The PDK used here is ASAP7 with modified .lib files: the timing, capacitance and power values were changed, while the .lef, .gds and wire RC files are unchanged. All results below are for the modified .lib, and differ from what the original PDK gives.

--- src/rtl/seg_pkg.sv ---
// Shared definitions for the 7-segment display blocks.
// Holds the glyph patterns, the arbiter state encoding and a small
// constant helper used to size counters.
package seg_pkg;

  localparam logic [7:0] SEG_DASH  = 8'h02;
  localparam logic [7:0] SEG_BLANK = 8'h00;
  localparam logic [7:0] SEG_FULL  = 8'hFF;

  // Digit patterns 0..9
  localparam logic [7:0] SEG_D0 = 8'hFD;
  localparam logic [7:0] SEG_D1 = 8'hC1;
  localparam logic [7:0] SEG_D2 = 8'h6F;
  localparam logic [7:0] SEG_D3 = 8'hE7;
  localparam logic [7:0] SEG_D4 = 8'hD3;
  localparam logic [7:0] SEG_D5 = 8'hB7;
  localparam logic [7:0] SEG_D6 = 8'hBF;
  localparam logic [7:0] SEG_D7 = 8'hE1;
  localparam logic [7:0] SEG_D8 = 8'hFF;
  localparam logic [7:0] SEG_D9 = 8'hF7;

  typedef enum logic [1:0] {
    ST_IDLE = 2'b00,
    ST_SHOW = 2'b01,
    ST_GAP  = 2'b10
  } state_e;

  // Larger of two integers, for sizing counters at elaboration time.
  function automatic int max_int(input int a, input int b);
    return (a > b) ? a : b;
  endfunction

endpackage

--- src/rtl/seg_glyph_decoder.sv ---
// Combinational 4-bit glyph code to 8-bit segment pattern decoder.
// Ports:
//   code - glyph code (0..9 digits, 10 dash, 11 full '8.', 12..15 blank)
//   seg  - segment pattern
module seg_glyph_decoder
  import seg_pkg::*;
(
  input  logic [3:0] code,
  output logic [7:0] seg
);

  // Table lookup of the glyph pattern.
  always_comb begin
    seg = SEG_BLANK;
    case (code)
      4'd0:    seg = SEG_D0;
      4'd1:    seg = SEG_D1;
      4'd2:    seg = SEG_D2;
      4'd3:    seg = SEG_D3;
      4'd4:    seg = SEG_D4;
      4'd5:    seg = SEG_D5;
      4'd6:    seg = SEG_D6;
      4'd7:    seg = SEG_D7;
      4'd8:    seg = SEG_D8;
      4'd9:    seg = SEG_D9;
      4'd10:   seg = SEG_DASH;
      4'd11:   seg = SEG_FULL;
      default: seg = SEG_BLANK;
    endcase
  end

endmodule

--- src/rtl/seg_display_arbiter.sv ---
// Round-robin arbiter sharing one 7-segment output between NREQ requesters.
// The winner's glyph is shown for DWELL cycles, then GAP blank cycles,
// then the display returns to the idle dash.
// Ports:
//   clk, rst_n - clock, synchronous active-low reset
//   ena        - global enable; low freezes all state and outputs
//   req        - per-requester level request
//   code       - 4-bit glyph code of requester i at [4i+3:4i]
//   grant      - one-hot current owner (zero when unowned)
//   done       - pulse on the final dwell cycle
//   busy       - high while showing or in the gap
//   seg        - registered segment pattern
module seg_display_arbiter
  import seg_pkg::*;
#(
  parameter int NREQ  = 4,
  parameter int DWELL = 8,
  parameter int GAP   = 1
) (
  input  logic              clk,
  input  logic              rst_n,
  input  logic              ena,
  input  logic [NREQ-1:0]   req,
  input  logic [4*NREQ-1:0] code,
  output logic [NREQ-1:0]   grant,
  output logic              done,
  output logic              busy,
  output logic [7:0]        seg
);

  localparam int CW = $clog2(max_int(DWELL, GAP) + 1);
  localparam int PW = $clog2(NREQ);

  localparam logic [CW-1:0] DWELL_C  = CW'(DWELL);
  localparam logic [CW-1:0] GAP_C    = CW'(GAP);
  localparam logic [CW-1:0] CNT_ONE  = CW'(1);
  localparam logic [PW-1:0] LAST_IDX = PW'(NREQ - 1);
  localparam logic [PW:0]   NREQ_W   = (PW + 1)'(NREQ);

  state_e            state_r;
  logic [PW-1:0]     ptr_r;
  logic [CW-1:0]     dwell_r;
  logic [CW-1:0]     gap_r;
  logic [NREQ-1:0]   grant_r;
  logic              done_r;
  logic              busy_r;
  logic [7:0]        seg_r;

  logic              win_found_s;
  logic [PW-1:0]     win_idx_s;
  logic [NREQ-1:0]   win_onehot_s;
  logic [PW-1:0]     ptr_next_s;
  logic [3:0]        win_code_s;
  logic [7:0]        win_glyph_s;

  // Round-robin scan starting at ptr_r; first asserted request wins.
  always_comb begin
    logic [PW:0] pos_v;
    win_found_s = 1'b0;
    win_idx_s   = {PW{1'b0}};
    for (int i = 0; i < NREQ; i++) begin
      pos_v = {1'b0, ptr_r} + (PW + 1)'(i);
      pos_v = (pos_v >= NREQ_W) ? (pos_v - NREQ_W) : pos_v;
      if (!win_found_s && req[pos_v[PW-1:0]]) begin
        win_found_s = 1'b1;
        win_idx_s   = pos_v[PW-1:0];
      end else begin
        win_found_s = win_found_s;
      end
    end
  end

  assign win_onehot_s = {{(NREQ-1){1'b0}}, 1'b1} << win_idx_s;
  assign ptr_next_s   = (win_idx_s == LAST_IDX) ? {PW{1'b0}} : (win_idx_s + PW'(1));
  assign win_code_s   = code[{win_idx_s, 2'b00} +: 4];

  // The glyph is decoded once at grant time and the pattern register holds
  // it through the dwell, so later code changes cannot reach the display.
  seg_glyph_decoder u_decoder (
    .code (win_code_s),
    .seg  (win_glyph_s)
  );

  // Arbitration FSM with registered outputs; ena low freezes everything.
  always_ff @(posedge clk) begin
    if (!rst_n) begin
      state_r <= ST_IDLE;
      ptr_r   <= {PW{1'b0}};
      dwell_r <= {CW{1'b0}};
      gap_r   <= {CW{1'b0}};
      grant_r <= {NREQ{1'b0}};
      done_r  <= 1'b0;
      busy_r  <= 1'b0;
      seg_r   <= SEG_DASH;
    end else if (ena) begin
      case (state_r)
        ST_IDLE: begin
          if (win_found_s) begin
            state_r <= ST_SHOW;
            grant_r <= win_onehot_s;
            seg_r   <= win_glyph_s;
            ptr_r   <= ptr_next_s;
            dwell_r <= CNT_ONE;
            busy_r  <= 1'b1;
            done_r  <= (DWELL_C == CNT_ONE);
          end else begin
            grant_r <= {NREQ{1'b0}};
            seg_r   <= SEG_DASH;
            busy_r  <= 1'b0;
            done_r  <= 1'b0;
          end
        end
        ST_SHOW: begin
          if (dwell_r == DWELL_C) begin
            dwell_r <= {CW{1'b0}};
            grant_r <= {NREQ{1'b0}};
            done_r  <= 1'b0;
            if (GAP > 0) begin
              state_r <= ST_GAP;
              gap_r   <= CNT_ONE;
              seg_r   <= SEG_BLANK;
              busy_r  <= 1'b1;
            end else begin
              state_r <= ST_IDLE;
              seg_r   <= SEG_DASH;
              busy_r  <= 1'b0;
            end
          end else begin
            // done is registered, so it is raised on the edge that loads
            // the final count.
            dwell_r <= dwell_r + CNT_ONE;
            done_r  <= ((dwell_r + CNT_ONE) == DWELL_C);
          end
        end
        ST_GAP: begin
          if (gap_r == GAP_C) begin
            state_r <= ST_IDLE;
            gap_r   <= {CW{1'b0}};
            seg_r   <= SEG_DASH;
            busy_r  <= 1'b0;
          end else begin
            gap_r   <= gap_r + CNT_ONE;
          end
        end
        default: begin
          state_r <= ST_IDLE;
          dwell_r <= {CW{1'b0}};
          gap_r   <= {CW{1'b0}};
          grant_r <= {NREQ{1'b0}};
          done_r  <= 1'b0;
          busy_r  <= 1'b0;
          seg_r   <= SEG_DASH;
        end
      endcase
    end
  end

  assign grant = grant_r;
  assign done  = done_r;
  assign busy  = busy_r;
  assign seg   = seg_r;

endmodule

--- config.mk ---
export PLATFORM = asap7
export DESIGN_NAME = seg_display_arbiter
export DESIGN_NICKNAME = d
export VERILOG_FILES = /design/src/rtl/seg_pkg.sv /design/src/rtl/seg_glyph_decoder.sv /design/src/rtl/seg_display_arbiter.sv
export SDC_FILE = /design/constraint.sdc
export NUM_CORES = 1
export LEC_CHECK = 0
export BC_NLDM_LIB_FILES = /design/modified/asap7sc7p5t_AO_RVT_FF_nldm_211120.lib /design/modified/asap7sc7p5t_INVBUF_RVT_FF_nldm_220122.lib /design/modified/asap7sc7p5t_OA_RVT_FF_nldm_211120.lib /design/modified/asap7sc7p5t_SIMPLE_RVT_FF_nldm_211120.lib /design/modified/asap7sc7p5t_SEQ_RVT_FF_nldm_220123.lib
export BUFFER_PORTS_ARGS = -buffer_cell BUFx2_ASAP7_75t_R
export CAP_MARGIN = 20
export CORE_MARGIN = 1
export CORE_UTILIZATION = 51
export CORNER = BC
export CTS_BUF_LIST = BUFx16f_ASAP7_75t_R
export CTS_CLUSTER_DIAMETER = 25
export DETAILED_ROUTE_END_ITERATION = 16
export PLACE_DENSITY = 0.81
export SLEW_MARGIN = 20
export SYNTH_ARGS = -nofsm -noshare
export SYNTH_HDL_FRONTEND = slang
export SYNTH_SLANG_ARGS = --single-unit
--- constraint.sdc ---
# times in ps, capacitances in fF
create_clock -name clk -period 415 [get_ports clk]
set_clock_uncertainty 15 [all_clocks]
set_input_delay 124.5 -clock clk [delete_from_list [all_inputs] [get_ports clk]]
set_output_delay 124.5 -clock clk [all_outputs]
set_load 1 [all_outputs]
--- asap7_excerpts/config.mk ---
# Excerpt of asap7/config.mk
# A value set with ?= is a default, which the design's own settings replace.
export DONT_USE_CELLS          = *x1p*_ASAP7* *xp*_ASAP7*
export DONT_USE_CELLS          += SDF* ICG*
export PLACE_DENSITY ?= 0.60
export MIN_ROUTING_LAYER       ?= M2
export MIN_CLK_ROUTING_LAYER   ?= M4
export MAX_ROUTING_LAYER       ?= M7
--- asap7_excerpts/tech.lef ---
# Excerpt of asap7/lef/asap7_tech_1x_201209.lef
LAYER M1
  TYPE ROUTING ;
  DIRECTION VERTICAL ;
  PITCH 0.036 ;
  WIDTH 0.018 ;
END M1
LAYER M2
  TYPE ROUTING ;
  DIRECTION HORIZONTAL ;
  WIDTH 0.018 ;
  PITCH 0.045 0.036 ;
END M2
LAYER M3
  TYPE ROUTING ;
  DIRECTION VERTICAL ;
  PITCH 0.036 ;
  WIDTH 0.018 ;
END M3
LAYER M4
  TYPE ROUTING ;
  DIRECTION HORIZONTAL ;
  PITCH 0.048 ;
  WIDTH 0.024 ;
END M4
LAYER M5
  TYPE ROUTING ;
  DIRECTION VERTICAL ;
  PITCH 0.048 ;
  WIDTH 0.024 ;
END M5
LAYER M6
  TYPE ROUTING ;
  DIRECTION HORIZONTAL ;
  PITCH 0.064 ;
  WIDTH 0.032 ;
END M6
LAYER M7
  TYPE ROUTING ;
  DIRECTION VERTICAL ;
  PITCH 0.064 ;
  WIDTH 0.032 ;
  TYPE ROUTING ;
  DIRECTION VERTICAL ;
END M7
# Excerpt of asap7/lef/asap7sc7p5t_28_R_1x_220121a.lef
SITE asap7sc7p5t
  CLASS CORE ;
  SIZE 0.054 BY 0.270 ;
END asap7sc7p5t
--- asap7_excerpts/setRC.tcl ---
# Excerpt of asap7/setRC.tcl
# kohm/um and fF/um, for estimates until the routed wires are extracted.
set_layer_rc -layer M2 -resistance 4.62311E-02 -capacitance 1.84542E-01
set_layer_rc -layer M3 -resistance 3.63251E-02 -capacitance 1.53955E-01
set_layer_rc -layer M4 -resistance 2.03083E-02 -capacitance 1.89434E-01
set_layer_rc -layer M5 -resistance 1.93005E-02 -capacitance 1.71593E-01
set_layer_rc -layer M6 -resistance 1.18619E-02 -capacitance 1.76146E-01
set_layer_rc -layer M7 -resistance 1.25311E-02 -capacitance 1.47030E-01
set_wire_rc -signal -resistance 3.23151E-02 -capacitance 1.73323E-01
set_wire_rc -clock -resistance 5.13971E-02 -capacitance 1.44549E-01
--- asap7_excerpts/modified/cells.lib ---
/* Modified .lib (not the original ASAP7 values) */
/* An excerpt, not the whole library; the values are the modified ones that the flow read. Cells:
   for some kinds of gate, the type with the most instances after synthesis of the first run. It
   also covers part of the worst setup path after synthesis of the first run. Delay tables are given
   for some arcs of that path, cut to the rows and columns near its slews and loads. Where several
   tables fit an arc's edges, the slowest sets its delay; tables that set no delay on this path are
   left out. Further tables are examples, with their first few index points only. All files have the
   units and conditions of the first. Everything else is left out. */
/* /design/modified/asap7sc7p5t_AO_RVT_FF_nldm_211120.lib (modified) */
library (asap7sc7p5t_AO_RVT_FF_nldm_211120) {
  delay_model : table_lookup;
  capacitive_load_unit (1,ff);
  leakage_power_unit : "1pW";
  time_unit : "1ps";
  voltage_unit : "1V";
  nom_voltage : 0.77;
  lu_table_template (delay_template_7x7_x1) {
    variable_1 : input_net_transition;
    variable_2 : total_output_net_capacitance;
  }
  cell (AO21x1_ASAP7_75t_R) {
    area : 0.08748;
    leakage_power () {
      value : 60.6912;
    }
    pin (Y) {
      direction : output;
      function : "(A1 * A2) + (B)";
    }
    pin (A1) {
      direction : input;
      capacitance : 0.706809;
    }
    pin (A2) {
      direction : input;
      capacitance : 0.722957;
    }
    pin (B) {
      direction : input;
      capacitance : 0.723288;
    }
  }
  cell (AOI211x1_ASAP7_75t_R) {
    area : 0.17496;
    pin (Y) {
      direction : output;
      function : "(!A1 * !B * !C) + (!A2 * !B * !C)";
      timing () {
        related_pin : "A2";
        timing_sense : negative_unate;
        timing_type : combinational;
        cell_fall (delay_template_7x7_x1) {
          index_1 ("20, 40, 80");
          index_2 ("0.72, 1.44, 2.88");
          values ( \
            "16.4272, 19.5587, 25.7041", \
            "21.0028, 25.0274, 31.9785", \
            "27.1688, 32.31, 41.1163" \
          );
        }
      }
    }
    pin (A1) {
      direction : input;
      capacitance : 1.04398;
    }
    pin (A2) {
      direction : input;
      capacitance : 1.13658;
    }
    pin (B) {
      direction : input;
      capacitance : 1.11158;
    }
    pin (C) {
      direction : input;
      capacitance : 1.20804;
    }
  }
}
/* /design/modified/asap7sc7p5t_INVBUF_RVT_FF_nldm_220122.lib (modified) */
library (asap7sc7p5t_INVBUF_RVT_FF_nldm_211120) {
  lu_table_template (delay_template_7x7_x1) {
    variable_1 : input_net_transition;
    variable_2 : total_output_net_capacitance;
  }
  power_lut_template (power_template_7x7_x1) {
    variable_1 : input_transition_time;
    variable_2 : total_output_net_capacitance;
  }
  cell (BUFx2_ASAP7_75t_R) {
    area : 0.0729;
    leakage_power () {
      value : 66.1037;
    }
    pin (Y) {
      direction : output;
      function : "A";
    }
    pin (A) {
      direction : input;
      capacitance : 0.484715;
    }
  }
  cell (BUFx6f_ASAP7_75t_R) {
    area : 0.1458;
    pin (Y) {
      direction : output;
      function : "A";
      timing () {
        related_pin : "A";
        timing_sense : positive_unate;
        timing_type : combinational;
        cell_rise (delay_template_7x7_x1) {
          index_1 ("40, 80");
          index_2 ("5.76, 11.52");
          values ( \
            "34.2704, 39.2769", \
            "41.9668, 47.1404" \
          );
        }
      }
    }
    pin (A) {
      direction : input;
      capacitance : 1.11985;
    }
  }
  cell (INVx1_ASAP7_75t_R) {
    area : 0.04374;
    leakage_power () {
      value : 30.3331;
    }
    pin (Y) {
      direction : output;
      function : "!A";
      internal_power () {
        related_pin : "A";
        rise_power (power_template_7x7_x1) {
          index_1 ("5, 10");
          index_2 ("0.72, 1.44");
          values ( \
            "0.099913, 0.102901", \
            "0.096199, 0.0979974" \
          );
        }
      }
    }
    pin (A) {
      direction : input;
      capacitance : 0.717902;
    }
  }
  cell (INVx2_ASAP7_75t_R) {
    area : 0.05832;
    pin (Y) {
      direction : output;
      function : "!A";
      timing () {
        related_pin : "A";
        timing_sense : negative_unate;
        timing_type : combinational;
        cell_fall (delay_template_7x7_x1) {
          index_1 ("5, 10");
          index_2 ("1.44, 2.88");
          values ( \
            "5.1454, 7.13508", \
            "6.42723, 8.8553" \
          );
        }
      }
    }
    pin (A) {
      direction : input;
      capacitance : 1.38647;
    }
  }
}
/* /design/modified/asap7sc7p5t_OA_RVT_FF_nldm_211120.lib (modified) */
library (asap7sc7p5t_OA_RVT_FF_nldm_211120) {
  lu_table_template (delay_template_7x7_x1) {
    variable_1 : input_net_transition;
    variable_2 : total_output_net_capacitance;
  }
  power_lut_template (power_template_7x7_x1) {
    variable_1 : input_transition_time;
    variable_2 : total_output_net_capacitance;
  }
  cell (OA211x2_ASAP7_75t_R) {
    area : 0.11664;
    leakage_power () {
      value : 105.475;
    }
    pin (Y) {
      direction : output;
      function : "(A1 * B * C) + (A2 * B * C)";
      timing () {
        related_pin : "A2";
        timing_sense : positive_unate;
        timing_type : combinational;
        cell_fall (delay_template_7x7_x1) {
          index_1 ("20, 40");
          index_2 ("1.44, 2.88");
          values ( \
            "46.0469, 50.8674", \
            "55.8008, 60.5818" \
          );
        }
      }
      timing () {
        related_pin : "C";
        timing_sense : positive_unate;
        timing_type : combinational;
        when : "(A1 * A2 * B)";
        cell_fall (delay_template_7x7_x1) {
          index_1 ("5, 10");
          index_2 ("1.44, 2.88");
          values ( \
            "46.9586, 51.9832", \
            "49.6001, 54.6478" \
          );
        }
      }
      internal_power () {
        related_pin : "C";
        when : "(!A1 * A2 * B)";
        rise_power (power_template_7x7_x1) {
          index_1 ("5, 10, 20");
          index_2 ("1.44, 2.88, 5.76");
          values ( \
            "0.282989, 0.290387, 0.301773", \
            "0.280365, 0.287512, 0.298997", \
            "0.277107, 0.283146, 0.286668" \
          );
        }
      }
    }
    pin (A1) {
      direction : input;
      capacitance : 0.465403;
    }
    pin (A2) {
      direction : input;
      capacitance : 0.49056;
    }
    pin (B) {
      direction : input;
      capacitance : 0.375835;
    }
    pin (C) {
      direction : input;
      capacitance : 0.384644;
    }
  }
  cell (OAI21x1_ASAP7_75t_R) {
    area : 0.11664;
    pin (Y) {
      direction : output;
      function : "(!A1 * !A2) + (!B)";
      timing () {
        related_pin : "A2";
        timing_sense : negative_unate;
        timing_type : combinational;
        cell_rise (delay_template_7x7_x1) {
          index_1 ("10, 20, 40");
          index_2 ("0.72, 1.44");
          values ( \
            "15.2187, 18.5136", \
            "18.3766, 22.1402", \
            "22.9564, 27.5523" \
          );
        }
      }
    }
    pin (A1) {
      direction : input;
      capacitance : 1.06572;
    }
    pin (A2) {
      direction : input;
      capacitance : 0.927871;
    }
    pin (B) {
      direction : input;
      capacitance : 1.18585;
    }
  }
}
/* /design/modified/asap7sc7p5t_SIMPLE_RVT_FF_nldm_211120.lib (modified) */
library (asap7sc7p5t_SIMPLE_RVT_FF_nldm_250407) {
  lu_table_template (delay_template_7x7) {
    variable_1 : input_net_transition;
    variable_2 : total_output_net_capacitance;
  }
  cell (AND2x2_ASAP7_75t_R) {
    area : 0.08748;
    cell_leakage_power : 65.8004;
    leakage_power () {
      value : 65.8004;
    }
    pin (Y) {
      direction : output;
      function : "(A * B)";
    }
    pin (A) {
      direction : input;
      capacitance : 0.62208;
    }
    pin (B) {
      direction : input;
      capacitance : 0.634712;
    }
  }
  cell (AND3x1_ASAP7_75t_R) {
    area : 0.08748;
    pin (Y) {
      direction : output;
      function : "(A * B * C)";
      timing () {
        related_pin : "B";
        timing_sense : positive_unate;
        timing_type : combinational;
        cell_rise (delay_template_7x7) {
          index_1 ("20, 40");
          index_2 ("0.72, 1.44");
          values ( \
            "18.2087, 20.6374", \
            "20.7199, 23.2141" \
          );
        }
      }
    }
    pin (A) {
      direction : input;
      capacitance : 0.718654;
    }
    pin (B) {
      direction : input;
      capacitance : 0.673692;
    }
    pin (C) {
      direction : input;
      capacitance : 0.709959;
    }
  }
  cell (NAND2x1_ASAP7_75t_R) {
    area : 0.08748;
    cell_leakage_power : 41.623;
    leakage_power () {
      value : 41.623;
    }
    pin (Y) {
      direction : output;
      function : "(!A) + (!B)";
      timing () {
        related_pin : "A";
        timing_sense : negative_unate;
        timing_type : combinational;
        cell_rise (delay_template_7x7) {
          index_1 ("5, 10, 20");
          index_2 ("0.72, 1.44, 2.88");
          values ( \
            "8.91818, 11.2208, 15.6967", \
            "10.8031, 13.1194, 17.6258", \
            "14.1384, 16.8945, 21.5786" \
          );
        }
      }
    }
    pin (A) {
      direction : input;
      capacitance : 1.28399;
    }
    pin (B) {
      direction : input;
      capacitance : 1.28585;
    }
  }
  cell (NOR2x1_ASAP7_75t_R) {
    area : 0.08748;
    cell_leakage_power : 49.084;
    leakage_power () {
      value : 49.084;
    }
    pin (Y) {
      direction : output;
      function : "(!A * !B)";
      timing () {
        related_pin : "A";
        timing_sense : negative_unate;
        timing_type : combinational;
        cell_rise (delay_template_7x7) {
          index_1 ("5, 10, 20");
          index_2 ("0.72, 1.44");
          values ( \
            "8.78647, 11.2328", \
            "10.3647, 12.8891", \
            "12.398, 15.4077" \
          );
        }
      }
    }
    pin (A) {
      direction : input;
      capacitance : 1.02407;
    }
    pin (B) {
      direction : input;
      capacitance : 1.03794;
    }
  }
  cell (OR3x1_ASAP7_75t_R) {
    area : 0.08748;
    cell_leakage_power : 85.1838;
    leakage_power () {
      value : 85.1838;
    }
    pin (Y) {
      direction : output;
      function : "(A) + (B) + (C)";
      timing () {
        related_pin : "A";
        timing_sense : positive_unate;
        timing_type : combinational;
        cell_rise (delay_template_7x7) {
          index_1 ("5, 10");
          index_2 ("0.72, 1.44");
          values ( \
            "9.98553, 12.0661", \
            "11.3922, 13.4754" \
          );
        }
      }
    }
    pin (A) {
      direction : input;
      capacitance : 0.62101;
    }
    pin (B) {
      direction : input;
      capacitance : 0.582528;
    }
    pin (C) {
      direction : input;
      capacitance : 0.613955;
    }
  }
  cell (XNOR2x2_ASAP7_75t_R) {
    area : 0.16038;
    cell_leakage_power : 169.802;
    leakage_power () {
      value : 169.802;
    }
    pin (Y) {
      direction : output;
      function : "(A * B) + (!A * !B)";
      timing () {
        related_pin : "A";
        timing_sense : non_unate;
        timing_type : combinational;
        cell_rise (delay_template_7x7) {
          index_1 ("5, 10");
          index_2 ("1.44, 2.88, 5.76");
          values ( \
            "28.4074, 31.5137, 37.0907", \
            "29.9903, 33.104, 38.6754" \
          );
        }
      }
    }
    pin (A) {
      direction : input;
      capacitance : 1.08224;
    }
    pin (B) {
      direction : input;
      capacitance : 1.01434;
    }
  }
}
/* /design/modified/asap7sc7p5t_SEQ_RVT_FF_nldm_220123.lib (modified) */
library (asap7sc7p5t_SEQ_RVT_FF_nldm_220123) {
  lu_table_template (delay_template_7x7) {
    variable_1 : input_net_transition;
    variable_2 : total_output_net_capacitance;
  }
  power_lut_template (passive_power_template_7x1) {
    variable_1 : input_transition_time;
  }
  cell (DFFHQNx1_ASAP7_75t_R) {
    area : 0.2916;
    leakage_power () {
      value : 110.01;
    }
    pin (QN) {
      direction : output;
      function : "IQN";
      timing () {
        related_pin : "CLK";
        timing_sense : non_unate;
        timing_type : rising_edge;
        cell_rise (delay_template_7x7) {
          index_1 ("5, 10, 20");
          index_2 ("0.72, 1.44");
          values ( \
            "36.1177, 39.6822", \
            "37.8007, 41.3227", \
            "40.5441, 44.1108" \
          );
        }
      }
    }
    pin (CLK) {
      direction : input;
      capacitance : 0.600311;
      internal_power () {
        when : "(!D * !QN)";
        fall_power (passive_power_template_7x1) {
          index_1 ("5, 10");
          values ( \
            "0.489058, 0.485111" \
          );
        }
      }
    }
    pin (D) {
      direction : input;
      capacitance : 0.714552;
    }
    ff (IQN,IQNN) {
      clocked_on : "CLK";
      next_state : "!D";
    }
  }
}
# results with the modified .lib
# The excerpt's cells in the synthesized netlist of the first run
[synth_cells_by_type]
columns = ["cell_type", "n", "area_um2"]
rows = [
  ["INVx1", 30, 1.312],
  ["DFFHQNx1", 26, 7.582],
  ["OA211x2", 18, 2.100],
  ["AND2x2", 15, 1.312],
  ["AO21x1", 15, 1.312],
  ["NAND2x1", 15, 1.312],
  ["AND3x1", 9, 0.787],
  ["NOR2x1", 9, 0.787],
  ["BUFx2", 7, 0.510],
  ["OR3x1", 5, 0.437],
  ["AOI211x1", 3, 0.525],
  ["OAI21x1", 3, 0.350],
  ["XNOR2x2", 2, 0.321],
  ["BUFx6f", 2, 0.292],
  ["INVx2", 1, 0.058],
  ["other types (18)", 60, 7.932],
  ["all cells", 220, 26.929],
]

# Worst setup path after synthesis of the first run, arc by arc
# No wires, ideal clock.
[synth_path_start]
kind = "in2reg"
port_arrival_ps = 124.5
[synth_arcs]
columns = ["cell_type", "arc", "edge_in_out", "input_transition_ps", "fanout", "load_cap_fF", "arc_delay_ps", "t_out_ps"]
rows = [
  ["INVx2", "A to Y", "rise to fall", 0.0, 2, 1.07, 3.5, 128.0],
  ["OA211x2", "C to Y", "fall to fall", 3.1, 1, 1.12, 44.8, 172.8],
  ["BUFx6f", "A to Y", "fall to fall", 18.1, 9, 4.78, 28.3, 201.1],
  ["OAI21x1", "A1 to Y", "fall to rise", 13.0, 5, 5.40, 38.2, 239.3],
  ["BUFx6f", "A to Y", "rise to rise", 64.4, 10, 9.32, 42.1, 281.4],
  ["AOI211x1", "A2 to Y", "rise to fall", 23.7, 3, 2.19, 23.8, 305.3],
  ["OA211x2", "A2 to Y", "fall to fall", 32.3, 2, 1.40, 51.9, 357.2],
  ["OAI21x1", "A2 to Y", "fall to rise", 19.3, 1, 0.67, 17.9, 375.1],
  ["AND3x1", "B to Y", "rise to rise", 21.0, 1, 0.56, 17.8, 392.9],
  ["OA21x2", "A2 to Y", "rise to rise", 7.9, 1, 0.71, 25.5, 418.4],
]
[synth_path_end]
arrival_ps = 418.4
required_ps = 384.2
path_slack_ps = -34.2

# results with the modified .lib
==> flow_summary.toml, run 1 <==
[status]
status = "complete, no violations"

[yosys]
synth_cells = 220
synth_top_area_share_pct = 28.15
yosysUniqueCellTypes = 33
syn-num-nets = 243
synth_seq_cells = 26
yosysTopAreaCell = "DFFHQNx1"
syn_area_um2 = 26.93
syn_area_per_cell_um2 = 0.1224
ys_warn_count = 1
netlist_top_cells_area = "DFFHQNx1 (28%), OA211x2 (7.8%), AO211x2 (6.9%)"
ys_seq_area_share_pct = 28.15

[clock_network]
cts.reportedPaths.clkPinSlew_ps = 17
h-tree-depth = 1
tritoncts = "built"
cts_root_buf = "BUFx16f"
cts_buffers = 3
cts_setup_buffers = 0
cts_resized = 0
clkLatencyLatePin_ps = 50
clock_sinks = 26
cts_hold_buf = 0
clk_path_buf_depth = 2

[timing]
worst_pin_slew_ps = 107.5
setup_viol = 0
drv_slew = 0
slew_headroom_pct = 66.39
finalSetupTns_ps = 0
final.min_clock_period_ps = 406.9
layout_setup_ws_ps = 8.058
max_freq_mhz = 2457
whs_ps = 36.29
rsz0062_at_grt = "false"
period_share_pct = 98.06
final-hold-violation-count = 0

[worst_hold_path]
holdCritPathClass = "reg -> reg"
min_from = "seg[5]"
hold_end = "seg[5]"
holdPathStages = 2

[floorplanning]
fp-row-count = 26
core_area_um2 = 50.80
dieArea_um2 = 85.86
ios = 37
die_y_um = 9.266
initial_core_util_pct = 53.01
die_w_um = 9.266

[pwr]
power_density_nw_per_um2 = 10680
leakagePower_nw = 16.44
finalPower_mw = 0.3573
vdd_drop_max_v = 0.003351

[detailed_routing]
postRouteAntennaNets = 0
num_vias = 2138
vias_per_cell = 6.619
drt_drc_violations_left = 0
drt_iter0_drc = 40
drtPass1Iterations = 2
drt_wl_total_um = 511
wl_per_cell_um = 1.582

[final_layout]
n_antenna_cell = 0
area_growth_pct = 24.26
drive_gt1_share_pct = 46.86
final_util_pct = 65.87
nets = 295

[flow_run]
maxCapViolations = 0

[placement]
hpwlAfterDp_um = 408.6
io_buffers = 36
place_ws_ps = -49.53
gp_congestion = 0.4953

[critical_path]
cp-end-kind = "register"
cp.required_ps = 435
rrSetupSlack_ps = 66
worstPathMaxFanout = 10
r2r_end = "seg[5]"
start_kind = "primary input"
worstPathArrival_ps = 427
critPathKind = "in -> reg"
ff2ff_path_depth = 10
rr_startpoint = "ptr_r[0]"

[global_routing]
grt_max_degree = 25
globalRouteOverflowTotal = 0
grt_first_pass_wirelength_um = 836
grt_pass1_vias = 2004
grtUsageTotal_pct = 7.207
-- logic make-up after synthesis --
family	count (synthesis)	share of synthesized area, %
buffers and inverters	42	8.717
xor gates and xnor gates	2	1.191
DFF	26	28.15
AOI/OAI and AO/OA	85	40.01
and+or+nand+nor	65	21.93
-- worst max path at each step --
stage                      start  endpoint  cells after the start
after floorplan           req[1]    seg[6]                     10
after global placement    req[2]    seg[4]                      9
after detailed placement  req[2]    seg[4]                      9
after CTS                 req[2]    seg[5]                     11
after global routing      req[2]    seg[5]                     11
final                     req[2]    seg[5]                     11
-- per-stage QoR --
step / std cells / instance area (um^2)
2_1_floorplan: 220 / 26.97
3_3_place_gp: 319 / 32.18
3_5_place_dp: 319 / 32.18
4_1_cts: 323 / 33.46
5_1_grt: 323 / 33.46
6_report: 323 / 33.46
-- flip-flops by register name, summed over array words and instances (netlist names) --
signal,flops
busy,1
gap_r,4
dwell_r,4
ptr_r,2
state_r,2
done,1
grant,4
seg,8
-- synth_stat cells --
| master | instances |
|---|---|
| AO221x1 | 1 |
| OA22x2 | 2 |
| INVx2 | 1 |
| OA211x2 | 18 |
| OR2x2 | 2 |
| AND3x1 | 9 |
| AOI22x1 | 2 |
| AO211x2 | 8 |
| AO32x1 | 5 |
| BUFx6f | 2 |
| OAI22x1 | 1 |
| AND2x4 | 1 |
| AOI21x1 | 8 |
| AOI221x1 | 1 |
| AOI211x1 | 3 |
| DFFHQNx1 | 26 |
| BUFx3 | 2 |
| AND4x1 | 6 |
| AO21x2 | 1 |
| INVx1 | 30 |
| BUFx2 | 7 |
| AND5x1 | 2 |
| AO31x2 | 1 |
| AO22x1 | 2 |
| OAI21x1 | 3 |
| XNOR2x2 | 2 |
| OR4x1 | 1 |
| OR3x1 | 5 |
| OA21x2 | 14 |
| AND2x2 | 15 |
| NOR2x1 | 9 |
| NAND2x1 | 15 |
| AO21x1 | 15 |
-- layout make-up --
class,count,area (um^2)
fillers,274,17.34
multi-input cells,152,17.00
flip-flops and latches,26,7.582
repair buffers,58,4.666
well taps,52,1.516
inverters,31,1.414
clock buffers,4,1.283
-- routing by layer --
metal  track usage, %  wire [um]  vias up
M7                  0          0        -
M6                  0          0        0
M5              1.381         13        0
M4              2.738         46       16
M3              15.10        255      115
M2              15.56        195     1118
M1                  -          -      889
-- report_power, final --
part	switching (mW)	total (mW)	internal (mW)
registers	0.00757	0.0803	0.0727
logic	0.0746	0.157	0.0825
clock network	0.0386	0.120	0.0813
-- critical path, cell delays in order --
cell and delay, ps:
BUFx2 26, OA211x2 69, OAI21x1 25, BUFx6f 35, AO211x2 28, BUFx3 25, NAND2x1 10, BUFx3 25
AO22x1 24, OR3x1 24, AOI21x1 9
-- layout by cell type (no fill, tap or decap), drive strengths merged, types with 2 or more instances in the layout --
master and count:
BUF 62, INV 31, DFFHQN 26, OA211 18, AO21 16, AND2 16
NAND2 15, OA21 14, AND3 9, NOR2 9, AOI21 8, AO211 8
AND4 6, AO32 5, OR3 5, OAI21 3, AOI211 3, OA22 2
OR2 2, AO22 2, AOI22 2, XNOR2 2, AND5 2
Power figures use the tool's default switching activity.
==> inputs of run 2 (changes only) <==
--- a/config.mk
+++ b/config.mk
@@ -9,12 +9,12 @@
 export BUFFER_PORTS_ARGS = -buffer_cell BUFx2_ASAP7_75t_R
 export CAP_MARGIN = 20
 export CORE_MARGIN = 1
-export CORE_UTILIZATION = 51
+export CORE_UTILIZATION = 40
 export CORNER = BC
 export CTS_BUF_LIST = BUFx16f_ASAP7_75t_R
 export CTS_CLUSTER_DIAMETER = 25
 export DETAILED_ROUTE_END_ITERATION = 16
-export PLACE_DENSITY = 0.81
+export PLACE_DENSITY = 0.67
 export SLEW_MARGIN = 20
 export SYNTH_ARGS = -nofsm -noshare
 export SYNTH_HDL_FRONTEND = slang
# results with the modified .lib
==> flow_summary.toml, run 2 (synthesis gave the netlist of run 1 again) <==
[status]
status = "complete, no violations"

[global_routing]
grt_max_degree = 16
grt_pass1_vias = 2089
grtUsageTotal_pct = 6.322
globalRouteOverflowTotal = 0
grt_first_pass_wirelength_um = 858

[final_layout]
nets = 298
n_antenna_cell = 0
fill_cells = 374
drive_gt1_share_pct = 47.45
final_cells = 334
largest_reg_flops = 8
final_common_cell = "BUFx2"
area_growth_pct = 26.10
final_cell_mix = "BUFx2 (36), INVx1 (30), DFFHQNx1 (26), BUFx3 (23), OA211x2 (18)"

[clock_network]
tritoncts = "built"
cts_resized = 0
clkLatencyLatePin_ps = 50
cts_buffers = 3
clock_sinks = 26
h-tree-depth = 1
cts.reportedPaths.clkPinSlew_ps = 16
cts_hold_buf = 0
cts_root_buf = "BUFx16f"
cts_setup_buffers = 0
clk_path_buf_depth = 2

[critical_path]
ff2ff_path_depth = 9
worstPathMaxFanout = 10
cp.depth = 11
rr_startpoint = "ptr_r[0]"
start_kind = "primary input"
critPathKind = "in -> reg"
cp_slowest_cell = "OA211x2"
cp-end-kind = "register"
crit_top_cell = "BUFx3"
cp.required_ps = 435
crit_family = "compound AO/OA/AOI/OAI gates"
crit_path_max_incr_delay_ps = 68
crit_chain = "BUFx2, OA211x2, OAI21x1, BUFx6f, AO211x2, BUFx3, NAND2x1, BUFx3, AO22x1, OR3x1, AOI21x1"
r2r_end = "seg[3]"
critPathBufInv = 4
worstPathArrival_ps = 425
rrSetupSlack_ps = 69

[detailed_routing]
num_vias = 2107
drt_iter0_drc = 27
drt_wl_total_um = 511
drt_drc_violations_left = 0
vias_per_cell = 6.308
drtPass1Iterations = 3
postRouteAntennaNets = 0
wl_per_cell_um = 1.530

[floorplanning]
die_w_um = 10.21
ios = 37
fp-row-count = 30
die_y_um = 10.21
initial_core_util_pct = 40.77
dieArea_um2 = 104.1
core_area_um2 = 66.05

[worst_hold_path]
min_from = "seg[5]"
hold_end = "seg[5]"
holdCritPathClass = "reg -> reg"
holdPathStages = 2

[timing]
worst_pin_slew_ps = 74.52
slew_headroom_pct = 76.71
whs_ps = 36.56
final-hold-violation-count = 0
final.min_clock_period_ps = 404.8
drv_slew = 0
period_share_pct = 97.54
max_freq_mhz = 2470
setup_viol = 0
rsz0062_at_grt = "false"

[placement]
dp_cells = 330
hpwlAfterDp_um = 418.5
io_buffers = 36
gp_congestion = 0.5237

[pwr]
vdd_drop_max_v = 0.003472
power_density_nw_per_um2 = 10500
leakagePower_nw = 16.61

[flow_run]
maxCapViolations = 0
==> run 2: changes by cell type in the layout (fill, tap and decap cells not counted), sizes merged <==
cell	change
BUF	+3
==> run 2: how the worst max path moves through the flow <==
| stage | startpoint | to | slack [ps] |
|---|---|---|---|
| finish | req[2] | seg[5] | 10 |
| global route | req[2] | seg[5] | 5 |
| CTS | req[2] | seg[5] | 11 |
| detailed placement | req[2] | seg[4] | -48 |
| global placement | req[2] | seg[4] | -44 |
| floorplan | req[1] | seg[6] | -27 |
==> run 2: metrics by stage <==
| stage | utilization [%] | power (mW) | setup WS [ps] | area [um^2] | TNS (ps) |
|---|---|---|---|---|---|
| after global placement | 49.47 | 0.2398 | -43.75 | 32.67 | -234.8 |
| after floorplan | - | 0.2025 | -27.17 | 26.97 | -112.0 |
| after CTS | 51.41 | 0.3588 | 11.44 | 33.96 | 0 |
| after detailed placement | 49.47 | 0.2406 | -47.51 | 32.67 | -264.9 |
| final | 51.41 | 0.3566 | 10.21 | 33.96 | 0 |
| after global routing | 51.41 | 0.3675 | 4.837 | 33.96 | 0 |
==> run 2: cell type report <==
type	count	area, um^2	area share [%]
flip-flops and latches	26	7.582	22.33
well taps	60	1.750	5.152
inverters	31	1.414	4.165
clock buffers	4	1.283	3.778
multi-input cells	152	17.00	50.06
repair buffers	61	4.928	14.51
==> run 2: layer usage <==
| metal | up-vias | track usage, % | routed length, um |
|---|---|---|---|
| M3 | 87 | 12.11 | 233 |
| M4 | 16 | 2.284 | 42 |
| M2 | 1109 | 14.73 | 217 |
| M1 | 895 | - | - |
| M7 | - | 0 | 0 |
| M6 | 0 | 0 | 0 |
| M5 | 0 | 1.710 | 18 |
==> run 2: worst reg2reg max path: stages (launching register included) <==
cell and delay (ps):
DFFHQNx1 55, NAND2x1 14, OA211x2 51, OA22x2 49, BUFx3 33, AO211x2 20
AND2x4 17, OAI21x1 17, OA211x2 37, OA21x2 29
==> run 2: report_power, final <==
| part | total [mW] | switching [mW] | leakage [nW] | internal [mW] |
|---|---|---|---|---|
| logic | 0.157 | 0.0742 | 12.5 | 0.0830 |
| clock network | 0.119 | 0.0377 | 0.992 | 0.0813 |
| registers | 0.0805 | 0.00767 | 3.07 | 0.0728 |
